<file path="src/rtl/periferico_rx_fifo.sv">
// periferico_rx_fifo: receive stage that completes a 4-phase send/ack handshake per word,
// stores each captured word in a small FIFO and offers it downstream over valid/ready
// with first-word fall-through. Ack is withheld while the FIFO is full.
module periferico_rx_fifo #(
    parameter int DATA_W = 4,
    parameter int DEPTH  = 4,
    parameter int ADDR_W = 2,
    parameter int CNT_W  = 8
) (
    input  logic              per_clock,
    input  logic              per_reset,
    input  logic              per_send,
    input  logic [DATA_W-1:0] in_per_dados,
    output logic              per_ack,
    output logic              out_valid,
    input  logic              out_ready,
    output logic [DATA_W-1:0] out_dados,
    output logic [ADDR_W:0]   fifo_count,
    output logic [CNT_W-1:0]  rx_total
);

    typedef enum logic {IDLE, ACK} state_t;

    localparam logic [ADDR_W-1:0] PTR_ONE   = 1;
    localparam logic [ADDR_W:0]   COUNT_ONE = 1;
    localparam logic [ADDR_W:0]   FULL_CNT  = (ADDR_W+1)'(DEPTH);
    localparam logic [CNT_W-1:0]  TOTAL_ONE = 1;

    state_t             state;
    state_t             state_next;
    logic               push;
    logic               pop;
    logic [ADDR_W-1:0]  wr_ptr;
    logic [ADDR_W-1:0]  rd_ptr;
    logic [DATA_W-1:0]  mem [DEPTH];

    // Handshake state register; reset wins over everything on the same edge
    always_ff @(posedge per_clock) begin
        if (per_reset) begin
            state <= IDLE;
        end else begin
            state <= state_next;
        end
    end

    // Next-state logic: capture once from IDLE when there is room, release ack when send drops
    always_comb begin
        state_next = state;
        push       = 1'b0;
        case (state)
            IDLE: begin
                if (per_send && (fifo_count < FULL_CNT)) begin
                    push       = 1'b1;
                    state_next = ACK;
                end
            end
            ACK: begin
                if (!per_send) begin
                    state_next = IDLE;
                end
            end
            default: state_next = IDLE;
        endcase
    end

    assign per_ack   = (state == ACK);
    assign out_valid = (fifo_count != '0);
    assign out_dados = mem[rd_ptr];
    assign pop       = out_valid && out_ready;

    // Storage array: written only on a capture, cleared on reset
    always_ff @(posedge per_clock) begin
        if (per_reset) begin
            for (int i = 0; i < DEPTH; i++) begin
                mem[i] <= '0;
            end
        end else if (push) begin
            mem[wr_ptr] <= in_per_dados;
        end
    end

    // Pointers, occupancy and received-word total; push and pop may coincide
    always_ff @(posedge per_clock) begin
        if (per_reset) begin
            wr_ptr     <= '0;
            rd_ptr     <= '0;
            fifo_count <= '0;
            rx_total   <= '0;
        end else begin
            if (push) begin
                wr_ptr   <= wr_ptr + PTR_ONE;
                rx_total <= rx_total + TOTAL_ONE;
            end
            if (pop) begin
                rd_ptr <= rd_ptr + PTR_ONE;
            end
            if (push && !pop) begin
                fifo_count <= fifo_count + COUNT_ONE;
            end else if (pop && !push) begin
                fifo_count <= fifo_count - COUNT_ONE;
            end
        end
    end

endmodule

</file>
<file path="config.mk">
export PLATFORM = ihp-sg13g2
export DESIGN_NAME = periferico_rx_fifo
export DESIGN_NICKNAME = d
export VERILOG_FILES = /design/src/rtl/periferico_rx_fifo.sv
export SDC_FILE = /design/constraint.sdc
export NUM_CORES = 1
export LEC_CHECK = 0
export ABC_AREA = 1
export ABC_CLOCK_PERIOD_IN_PS = 1760
export BUFFER_PORTS_ARGS = -buffer_cell sg13g2_buf_2
export CAP_MARGIN = 20
export CORE_AREA = 35 35 117 120
export CTS_BUF_LIST = sg13g2_buf_4 sg13g2_buf_8
export CTS_CLUSTER_SIZE = 5
export DETAILED_ROUTE_END_ITERATION = 10
export DIE_AREA = 0 0 152 155
export PLACE_DENSITY = 0.69
export SLEW_MARGIN = 40
export SYNTH_ARGS = -nofsm -noshare
export SYNTH_HDL_FRONTEND = slang
export SYNTH_SLANG_ARGS = --single-unit
</file>
<file path="constraint.sdc">
create_clock -name per_clock -period 1.76 [get_ports per_clock]
set_clock_uncertainty 0.2 [all_clocks]
set_input_delay 0.352 -clock per_clock [delete_from_list [all_inputs] [get_ports per_clock]]
set_output_delay 0.352 -clock per_clock [all_outputs]
set_load 0.02 [all_outputs]
</file>
Word-level counts from Yosys, hierarchy flattened
Memories as Yosys holds them, arrays and structs flattened. A register that Yosys moved wholly into a read port is not among the register bits.
Cells that the tools add are included.
{"block": "classes", "eq_ne": 0, "multipliers": 0, "shifts": 0, "order_cmp": 1, "n_bitwise": 1, "div": 0, "reduce_logical": 9, "mux": 16, "n_addsub": 5}
{"cell": "$mux W1", "n": 9}
{"cell": "$add A8 B1 Y8 const B", "n": 1}
{"cell": "$mux W2", "n": 3}
{"cell": "$mux W3", "n": 2}
{"cell": "$add A2 B1 Y2 const B", "n": 2}
{"cell": "$logic_and A1 B1 Y1", "n": 4}
{"cell": "$mux W4", "n": 1}
{"cell": "$reduce_or A4 Y1", "n": 1}
{"cell": "$add A3 B1 Y3 const B", "n": 1}
{"cell": "$lt A3 B3 Y1 const B", "n": 1}
{"cell": "$reduce_bool A3 Y1", "n": 1}
{"cell": "$sub A3 B1 Y3 const B", "n": 1}
{"cell": "$logic_not A1 Y1", "n": 2}
{"cell": "$pmux W1 S2", "n": 1}
{"cell": "$reduce_bool A2 Y1", "n": 1}
{"cell": "$not A1 Y1", "n": 1}
{"block": "word_totals", "wordCells": 38, "mem_bits_rw": 16, "input_bits": 8, "output_inout_bits": 17, "regBits": 16, "latch_bits": 0, "rom_bits": 0, "mem_count": 1}
{"memory": "mem", "depth": 4, "width": 4, "rd": 1, "rd_ports_with_merged_regs": 1, "wr": 4, "line_no": "35", "text": "logic [DATA_W-1:0] mem [DEPTH];"}

Longest topological paths before layout
Gate-level depths: netlist of run 1.
{"block": "depth", "ltp_word": 9, "ltp_mapped": 11, "depth_no_buf": 11}

Worst setup path after synthesis of run 1
No wires, ideal clock.
{"block": "synth_timing", "path_type": "input to register", "startpoint": "input port per_send", "endpoint": "memory mem[3][0]", "t_required_ns": 1.438, "setup_ns": 0.122, "path_buffers": 0, "stages": 5, "path_slack_ns": 0.251, "arrival_time_ns": 1.187, "cell_sequence": "nand3_1 inv_4 nand2_2 o21ai_1 mux2_1"}
{"item": "start: declaration", "line_no": "12", "text": "input logic per_send,"}
{"item": "end: declaration", "line_no": "35"}

==> flow_metrics.py, run 1 <==
metrics = {
    "outcome": {
        "status": "finished clean",
    },
    "placed_design": {
        "preCtsSetupSlack_ns": 0.177,
        "dp_hpwl_mm": 4.26,
        "portBuffers": 24,
        "placedCellCount": 250,
        "gp_congestion": 0.490,
    },
    "power": {
        "p_switching_uw": 473,
        "combPwrFrac_pct": 20.0,
        "p_int_mw": 1.52,
        "power.leakage_nw": 189,
        "irDropWorstVdd_v": 0.00447,
        "p_per_area_nw_per_um2": 547,
        "swShare_pct": 23.8,
        "pwr-share-seq_pct": 61.1,
        "clkPwrFrac_pct": 19.0,
    },
    "worst_setup_path": {
        "worstPathArrival_ns": 0.89,
        "cp-start-kind": "register",
        "reg2reg_slack_ns": 0.35,
        "cp.required_ns": 1.21,
        "endpoint_kind": "primary output",
        "crit_fanout": 8,
        "crit_type": "reg -> out",
    },
    "drt": {
        "post_drt_wl_per_cell_um": 19.7,
        "ant_nets": 0,
        "drtIter0Drc": 54,
        "route.metal3.wl_mm": 2.26,
        "wl_metal2_mm": 2.86,
        "route.final.wire_length_mm": 5.22,
        "num_vias": 1313,
        "via_per_inst": 4.95,
        "dr.pass1.iters": 4,
        "drcViolationCount": 0,
        "wl_metal4_um": 95,
    },
    "cts": {
        "clkLatencyLatePin_ns": 0.22,
        "post_cts_resized": 0,
        "cts_buffers": 9,
        "clock_sinks": 34,
        "hold_buffers": 0,
        "cts_buffer_depth": 2,
        "clockRootBuffer": "buf_4",
        "htree_num_levels": 3,
        "cts_setup_buffers": 0,
        "cts_tree": "built",
        "clk_pin_slew_ns": 0.04,
    },
    "timing": {
        "drv_slew": 0,
        "hold_viol": 0,
        "period_share_pct": 81.9,
        "fmax_mhz": 694,
        "final.min_clock_period_ns": 1.44,
        "drv_fanout": 0,
        "setup_viol": 0,
        "whs_ns": 0.0928,
        "fin_ws_ns": 0.319,
        "slew_headroom_pct": 89.1,
        "tns_ns": 0,
        "tightest_slew_ns": 0.272,
        "rsz0062_at_grt": "no",
    },
    "synthesis": {
        "syn-instance-count": 190,
        "synth_area_leaders": "dfrbpq_1, nand2_1, a21oi_1, o21ai_1, inv_1",
        "ys_seq_area_share_pct": 55.6,
        "synth_area_um2": 2990,
        "ys_ff_latch": 34,
        "yosysMostFrequentCell": "dfrbpq_1",
        "yosys.area.top_type": "dfrbpq_1",
        "synthTopCellsByCount": "dfrbpq_1, nand2_1, inv_1",
        "synth.top_cell.area_share_pct": 55.6,
        "synthDistinctLibCells": 22,
        "synth.avg_cell_area_um2": 15.8,
        "synth_ff_type": "dfrbpq_1",
        "yosysWarnings": 1,
    },
    "global_route": {
        "grt_antenna_before_repair": 0,
        "grt_max_degree": 9,
        "grt_pass1_vias": 1325,
        "grt.total_usage_pct": 3.16,
        "grt_pass1_wl_mm": 8.16,
        "grt-ovfl-total": 0,
    },
    "final_layout": {
        "stdcell_count": 265,
        "n_antenna_cell": 0,
        "area_growth_pct": 21.5,
        "nNetsFinal": 269,
        "nFillCells": 378,
        "drive_above_1_share_pct": 17.0,
    },
    "die": {
        "rows": 21,
        "coreArea_um2": 6480,
        "io-pin-count": 25,
        "n_tap_cell": 0,
        "dieArea_um2": 23600,
        "die_x_um": 152,
        "start_util_pct": 46.2,
        "die_h_um": 155,
    },
    "worst_hold_path": {
        "min_path_type": "in -> reg",
    },
    "run": {
        "cap_violations": 0,
    },
}
[layout make-up]
| class | instances | area, µm² | share of cell area (%) |
|---|---|---|---|
| Clock buffer | 9 | 131 | 3.59 |
| Tie cell | 34 | 247 | 6.79 |
| Multi-Input combinational cell | 125 | 1130 | 31.2 |
| Sequential cell | 34 | 1670 | 45.8 |
| Timing Repair Buffer | 30 | 261 | 7.19 |
| Inverter | 27 | 165 | 4.54 |
| Clock inverter | 6 | 32.7 | 0.898 |
[layout by cell type (no fill, tap or decap)]
cell / count
buf_2: 24
nor3_2: 1
nand2b_1: 1
nor2b_2: 3
nor2_1: 16
nand3_1: 4
a22oi_1: 4
nor2b_1: 8
o21ai_1: 17
nand4_1: 1
and4_1: 1
inv_2: 1
nand2_2: 4
dfrbpq_1: 34
tiehi: 34
nor3_1: 12
buf_1: 6
mux2_1: 3
nand2_1: 30
inv_4: 3
a21oi_1: 17
inv_1: 29
xnor2_1: 3
buf_4: 9
[per-stage QoR]
step                      power [mW]  utilization [%]  instance area, µm²
after global placement          1.63             53.6                3470
final                           1.99             56.1                3640
after detailed placement        1.63             53.6                3470
after CTS                       2.02             56.1                3640
after floorplan                 1.50                -                3230
after global routing            2.09             56.1                3640
[path summary, 6_finish.rpt]
kind / start / end / cells after the start
worst max register to register: fifo_count[2] / rx_total[6] / 12
worst min-delay path: per_send / per_ack / 3
worst max-delay path: register / out_dados[3] / 4
worst min register to register: mem[2][3] / mem[2][3] / 2
[critical path: stages, from the launching register on]
cell and delay, ns:
dfrbpq_1 0.18, buf_1 0.16, a21oi_1 0.12, a22oi_1 0.10, buf_2 0.12
[cell families (layout without fill, tap and decap cells)]
logic type | Yosys count | count (layout) | synth area share [%]
flip-flops | 34 | 34 | 55.6
AND/OR/NAND/NOR | 81 | 81 | 22.8
buffers and inverters | 30 | 72 | 6.24
AO/OA/AOI/OAI | 38 | 38 | 11.8
XOR/XNOR | 3 | 3 | 1.45
other | 1 | 34 | 0.242
multiplexers | 3 | 3 | 1.82
[power groups by stage]
| stage | combinational (mW) | sequential (mW) | clock (mW) |
|---|---|---|---|
| after floorplan | 0.261 | 1.24 | 0 |
| after global placement | 0.403 | 1.23 | 0 |
| after detailed placement | 0.406 | 1.23 | 0 |
| after CTS | 0.407 | 1.22 | 0.395 |
| after global routing | 0.449 | 1.22 | 0.419 |
| final | 0.397 | 1.22 | 0.377 |
[registers in the layout, summed over array words and instances (netlist names), named ones only]
signal,cells
wr_ptr,2
rx_total,8
per_ack,1
rd_ptr,2
mem,16
fifo_count,3
[metal layers]
layer   track usage (%)  part of all wire (%)
Metal2             7.71                    55
Metal3             5.21                    43
Metal4                0                   1.8
Metal5                0                     0
(Power assumes the default switching activity.)
==> run 2, diff against run 1 <==
- ABC_CLOCK_PERIOD_IN_PS: 1760 -> 1200
- PLACE_DENSITY: 0.69 -> 0.71
- clock period: 1.76 -> 1.2 ns (I/O delays scaled with it)
==> run 2 against run 1 <==
Compared with the run above: the flow now finishes with violations (negative setup slack); cell area up 16%; sequential power up 46%; flip-flop and latch count unchanged; critical path depth up 6; largest cell class unchanged; highest routed layer unchanged.
==> flow_metrics.py, run 2 (synthesized netlist as in run 1, its figures left out) <==
metrics = {
    "final_layout": {
        "area_growth_pct": 40.4,
        "n_antenna_cell": 0,
        "largest_reg_flops": 16,
        "final_common_cell": "buf_1",
        "stdcell_count": 307,
        "nFillCells": 343,
        "largestRegisters": "mem x16, rx_total x8, fifo_count x3",
        "final_core_util_pct": 64.9,
        "drive_above_1_share_pct": 32.6,
        "largest-register": "mem",
        "multi_input_area_um2": 1280,
        "fin_area_um2": 4200,
        "final_cell_mix": "buf_1, tiehi, buf_2",
        "nNetsFinal": 310,
        "regArea_um2": 1670,
    },
    "cts": {
        "cts_buffer_depth": 2,
        "htree_num_levels": 3,
        "hold_buffers": 0,
        "clk_pin_slew_ns": 0.04,
        "cts_tree": "built",
        "clockRootBuffer": "buf_4",
        "clock_sinks": 34,
        "cts_buffers": 9,
        "clkLatencyLatePin_ns": 0.22,
    },
    "drt": {
        "dr.pass1.iters": 4,
        "drcViolationCount": 0,
        "route.final.wire_length_mm": 5.91,
        "ant_nets": 0,
        "num_vias": 1463,
        "drtIter0Drc": 45,
        "post_drt_wl_per_cell_um": 19.2,
        "via_per_inst": 4.77,
    },
    "die": {
        "dieArea_um2": 23600,
        "start_util_pct": 46.2,
        "die_h_um": 155,
        "rows": 21,
        "n_tap_cell": 0,
        "io-pin-count": 25,
        "die_x_um": 152,
        "coreArea_um2": 6480,
    },
    "power": {
        "p_per_area_nw_per_um2": 769,
        "irDropWorstVdd_v": 0.00704,
        "power.leakage_nw": 163,
    },
    "timing": {
        "rsz0062_at_grt": "yes",
        "fin_ws_ns": -0.0959,
        "fmax_mhz": 772,
        "final.min_clock_period_ns": 1.30,
        "period_share_pct": 108,
        "whs_ns": 0.0231,
        "slew_headroom_pct": 94.7,
        "hold_viol": 0,
        "drv_fanout": 0,
        "drv_slew": 0,
        "setup_viol": 27,
        "tightest_slew_ns": 0.133,
        "tns_ns": -1.73,
    },
    "worst_setup_path": {
        "reg2reg_slack_ns": -0.1,
        "cp-start-kind": "register",
        "crit_end": "mem[0][0]",
        "crit_fanout": 5,
        "endpoint_kind": "register",
        "crit_path_start": "fifo_count[2]",
        "r2r_end": "mem[0][0]",
        "r2r_cells": 10,
        "cp.required_ns": 1.10,
        "timing.rr.start": "fifo_count[2]",
        "worstPathArrival_ns": 1.19,
        "crit_type": "reg -> reg",
    },
    "global_route": {
        "grt_antenna_before_repair": 0,
        "grt_pass1_wl_mm": 8.96,
        "grt_max_degree": 9,
        "grt_pass1_vias": 1471,
        "grt.total_usage_pct": 3.40,
        "grt-ovfl-total": 0,
    },
    "placed_design": {
        "gp_congestion": 0.492,
        "postPlaceCellArea_um2": 3710,
        "placedCellCount": 277,
        "portBuffers": 24,
        "dp_hpwl_mm": 4.37,
    },
    "run": {
        "cap_violations": 0,
    },
    "outcome": {
        "violations": "negative setup slack",
        "status": "complete, but fails checks",
    },
    "worst_hold_path": {
        "min_path_type": "in -> reg",
        "hold_depth": 3,
    },
}
==> run 2: changes by cell type in the layout (fill, tap and decap cells not counted), sizes merged <==
cell	change
buf	+41
inv	+1
==> run 2: critical path, cell delays in order (launching register included) <==
cell	delay, ns
dfrbpq_2	0.20
inv_4	0.02
nand3_1	0.10
buf_8	0.11
buf_1	0.08
nor2_2	0.10
inv_4	0.06
buf_1	0.08
nor2_2	0.11
nand2_1	0.07
o21ai_1	0.04
==> run 2: metal layers <==
layer	vias to the layer above	share of wire [%]	global-route usage, %	routed length, µm
Metal5	-	0	0	0
Metal4	0	1.1	0	66
Metal3	12	40	5.46	2360
Metal2	611	59	8.50	3480
Metal1	840	-	-	-
==> run 2: area by class of cell <==
class | count | area share (%)
Clock buffer | 9 | 3.11
Multi-Input combinational cell | 125 | 30.5
Sequential cell | 34 | 39.8
Clock inverter | 7 | 0.906
Timing Repair Buffer | 71 | 15.2
Inverter | 27 | 4.62
Tie cell | 34 | 5.87
==> run 2: metrics by stage <==
step / worst slack (ns) / total power [mW]
4_1_cts: -0.0899 / 3.16
3_3_place_gp: -0.137 / 2.49
6_report: -0.0959 / 3.23
2_1_floorplan: -0.218 / 2.21
5_1_grt: -0.165 / 3.39
3_5_place_dp: -0.172 / 2.50
==> run 2: worst min path at each step <==
stage / to / from
after global routing: mem[2][1] / in_per_dados[1]
after CTS: mem[2][1] / in_per_dados[1]
after detailed placement: mem[2][1] / mem[2][1]
after global placement: mem[2][3] / mem[2][3]
after floorplan: mem[2][0] / mem[2][0]
final: mem[2][2] / in_per_dados[2]
==> run 2: timing repair <==
action,in CTS,in global routing
cloned,0,0
setup endpoints to repair,29,35
setup buffers,11,5
resized for setup,29,20
pin swaps,8,13
==> run 2: power by group <==
part           total [mW]  internal, mW  switching (mW)
Combinational       0.889         0.410           0.479
Sequential           1.78          1.72          0.0666
Clock               0.560         0.292           0.268
==> run 3, diff against run 2 <==
- CORE_AREA: 35 35 117 120 -> 22 22 104 107
- DIE_AREA: 0 0 152 155 -> 0 0 126 129
- RECOVER_POWER: unset -> 100
==> run 3 against run 2 <==
Compared with the run above: the flow still finishes with violations (negative setup slack); flip-flop and latch count did not move; non-clock buffer count fell by 2; power fell by 2.2%; die area fell by 31%; first-iteration DRC count rose by 49%; register-to-register slack barely moved.
==> flow_metrics.py, run 3 (synthesized netlist as in run 1, its figures left out) <==
metrics = {
    "outcome": {
        "status": "complete, but fails checks",
        "violations": "negative setup slack",
    },
    "final_layout": {
        "final_cell_mix": "buf_1, tiehi, dfrbpq_1",
        "stdcell_count": 305,
        "n_antenna_cell": 0,
        "final_core_util_pct": 60.3,
        "nNetsFinal": 308,
        "area_growth_pct": 36.7,
        "drive_above_1_share_pct": 27.9,
        "largestRegisters": "mem x16, rx_total x8, fifo_count x3",
        "final_common_cell": "buf_1",
        "fin_area_um2": 4090,
        "largest-register": "mem",
        "largest_reg_flops": 16,
    },
    "placed_design": {
        "gp_congestion": 0.494,
        "preCtsSetupSlack_ns": -0.172,
        "dp_hpwl_mm": 4.14,
        "placedCellCount": 278,
        "postPlaceCellArea_um2": 3720,
        "portBuffers": 24,
    },
    "timing": {
        "slew_headroom_pct": 94.6,
        "hold_viol": 0,
        "fin_ws_ns": -0.0887,
        "fmax_mhz": 776,
        "final.min_clock_period_ns": 1.29,
        "period_share_pct": 107,
        "drv_fanout": 0,
        "rsz0062_at_grt": "yes",
        "setup_viol": 24,
        "tightest_slew_ns": 0.136,
        "drv_slew": 0,
    },
    "drt": {
        "ant_nets": 0,
        "wl_metal4_um": 115,
        "route.final.wire_length_mm": 5.70,
        "post_drt_wl_per_cell_um": 18.7,
        "drcViolationCount": 0,
        "dr.pass1.iters": 4,
        "wl_metal2_mm": 3.42,
        "via_per_inst": 4.88,
        "num_vias": 1489,
        "route.metal3.wl_mm": 2.17,
        "drtIter0Drc": 67,
    },
    "die": {
        "dieArea_um2": 16300,
        "start_util_pct": 44.1,
        "die_h_um": 129,
        "die_x_um": 126,
        "coreArea_um2": 6790,
        "n_tap_cell": 0,
        "io-pin-count": 25,
        "rows": 22,
    },
    "cts": {
        "cts_tree": "built",
        "clock_sinks": 34,
        "hold_buffers": 0,
        "clkLatencyLatePin_ns": 0.22,
        "cts_buffers": 9,
        "clk_pin_slew_ns": 0.04,
        "cts_buffer_depth": 2,
        "htree_num_levels": 3,
        "clockRootBuffer": "buf_4",
    },
    "power": {
        "total_power_mw": 3.16,
        "p_per_area_nw_per_um2": 773,
        "power.leakage_nw": 185,
        "irDropWorstVdd_v": 0.0184,
    },
    "global_route": {
        "grt_antenna_before_repair": 0,
        "grt.total_usage_pct": 5.14,
        "grt_max_degree": 9,
        "grt_pass1_vias": 1417,
        "grt_pass1_wl_mm": 8.86,
        "grt-ovfl-total": 0,
    },
    "worst_setup_path": {
        "cp-start-kind": "register",
        "reg2reg_slack_ns": -0.09,
        "worstPathArrival_ns": 1.19,
        "r2r_cells": 12,
        "slowest_delay_ns": 0.20,
        "crit_type": "reg -> reg",
        "crit_path_start": "fifo_count[2]",
        "critPathSlowestCell": "dfrbpq_2",
        "cp.required_ns": 1.10,
        "endpoint_kind": "register",
        "timing.rr.start": "fifo_count[2]",
        "crit_fanout": 4,
        "r2r_end": "rx_total[6]",
        "crit_chain": "inv_4 > nand3_1 > buf_8 > nor2b_2 > nand2_2 > nor2b_2 > nand2_2 > nor2b_2 > nand2_2 > inv_2 > nor2_2 > nor3_2",
    },
    "worst_hold_path": {
        "hold_depth": 3,
        "min_path_type": "in -> reg",
        "hold_end": "mem[2][2]",
        "min-delay-start": "in_per_dados[2]",
    },
    "run": {
        "cap_violations": 0,
    },
}
-- run 3: changes by cell type in the layout (fill, tap and decap cells not counted), sizes merged --
cell  delta
buf      -2
-- run 3: metal layers --
metal	share of wire [%]	track usage (%)	up-vias
Metal4	2.0	0	0
Metal2	60	14.6	629
Metal5	0	0	-
Metal3	38	7.05	21
Metal1	-	-	839
-- run 3: area by class of cell --
| class | instances | area [µm²] |
|---|---|---|
| inverters | 27 | 185 |
| multi-input cells | 125 | 1230 |
| flip-flops and latches | 34 | 1670 |
| repair buffers | 69 | 586 |
| tie cells | 34 | 247 |
| clock inverters | 7 | 38.1 |
| fillers | 381 | 2690 |
| clock buffers | 9 | 131 |
-- run 3: worst max-delay path by stage --
stage	depth (start not counted)	endpoint	slack [ns]
finish	12	rx_total[6]	-0.09
CTS	12	rx_total[6]	-0.08
global placement	12	rx_total[6]	-0.14
floorplan	6	mem[3][0]	-0.22
global route	10	mem[2][2]	-0.17
detailed placement	12	rx_total[6]	-0.17
-- run 3: critical path: cells and delay by family (launching register included) --
family | cells | cell delay [ns]
buffers and inverters | 3 | 0.18
and+or+nand+nor | 9 | 0.60
DFF | 1 | 0.20
-- run 3: stage by stage --
stage                     TNS, ns  hold slack [ns]
after global placement      -2.03           0.0810
after floorplan             -1.97           0.0680
final                       -1.43           0.0170
after global routing        -3.64       -0.0000683
after CTS                  -0.751          0.00981
after detailed placement    -2.28           0.0894
-- run 3: repair_timing --
item,in CTS,in global routing
gates cloned,0,0
setup buffers,9,5
pin swaps,8,16
gates resized for setup,18,18
setup endpoints to repair,28,34
-- run 3: power breakdown --
| group | switching, mW | total [mW] | internal, mW |
|---|---|---|---|
| sequential | 0.0746 | 1.79 | 1.72 |
| clock | 0.281 | 0.573 | 0.292 |
| combinational | 0.447 | 0.797 | 0.349 |
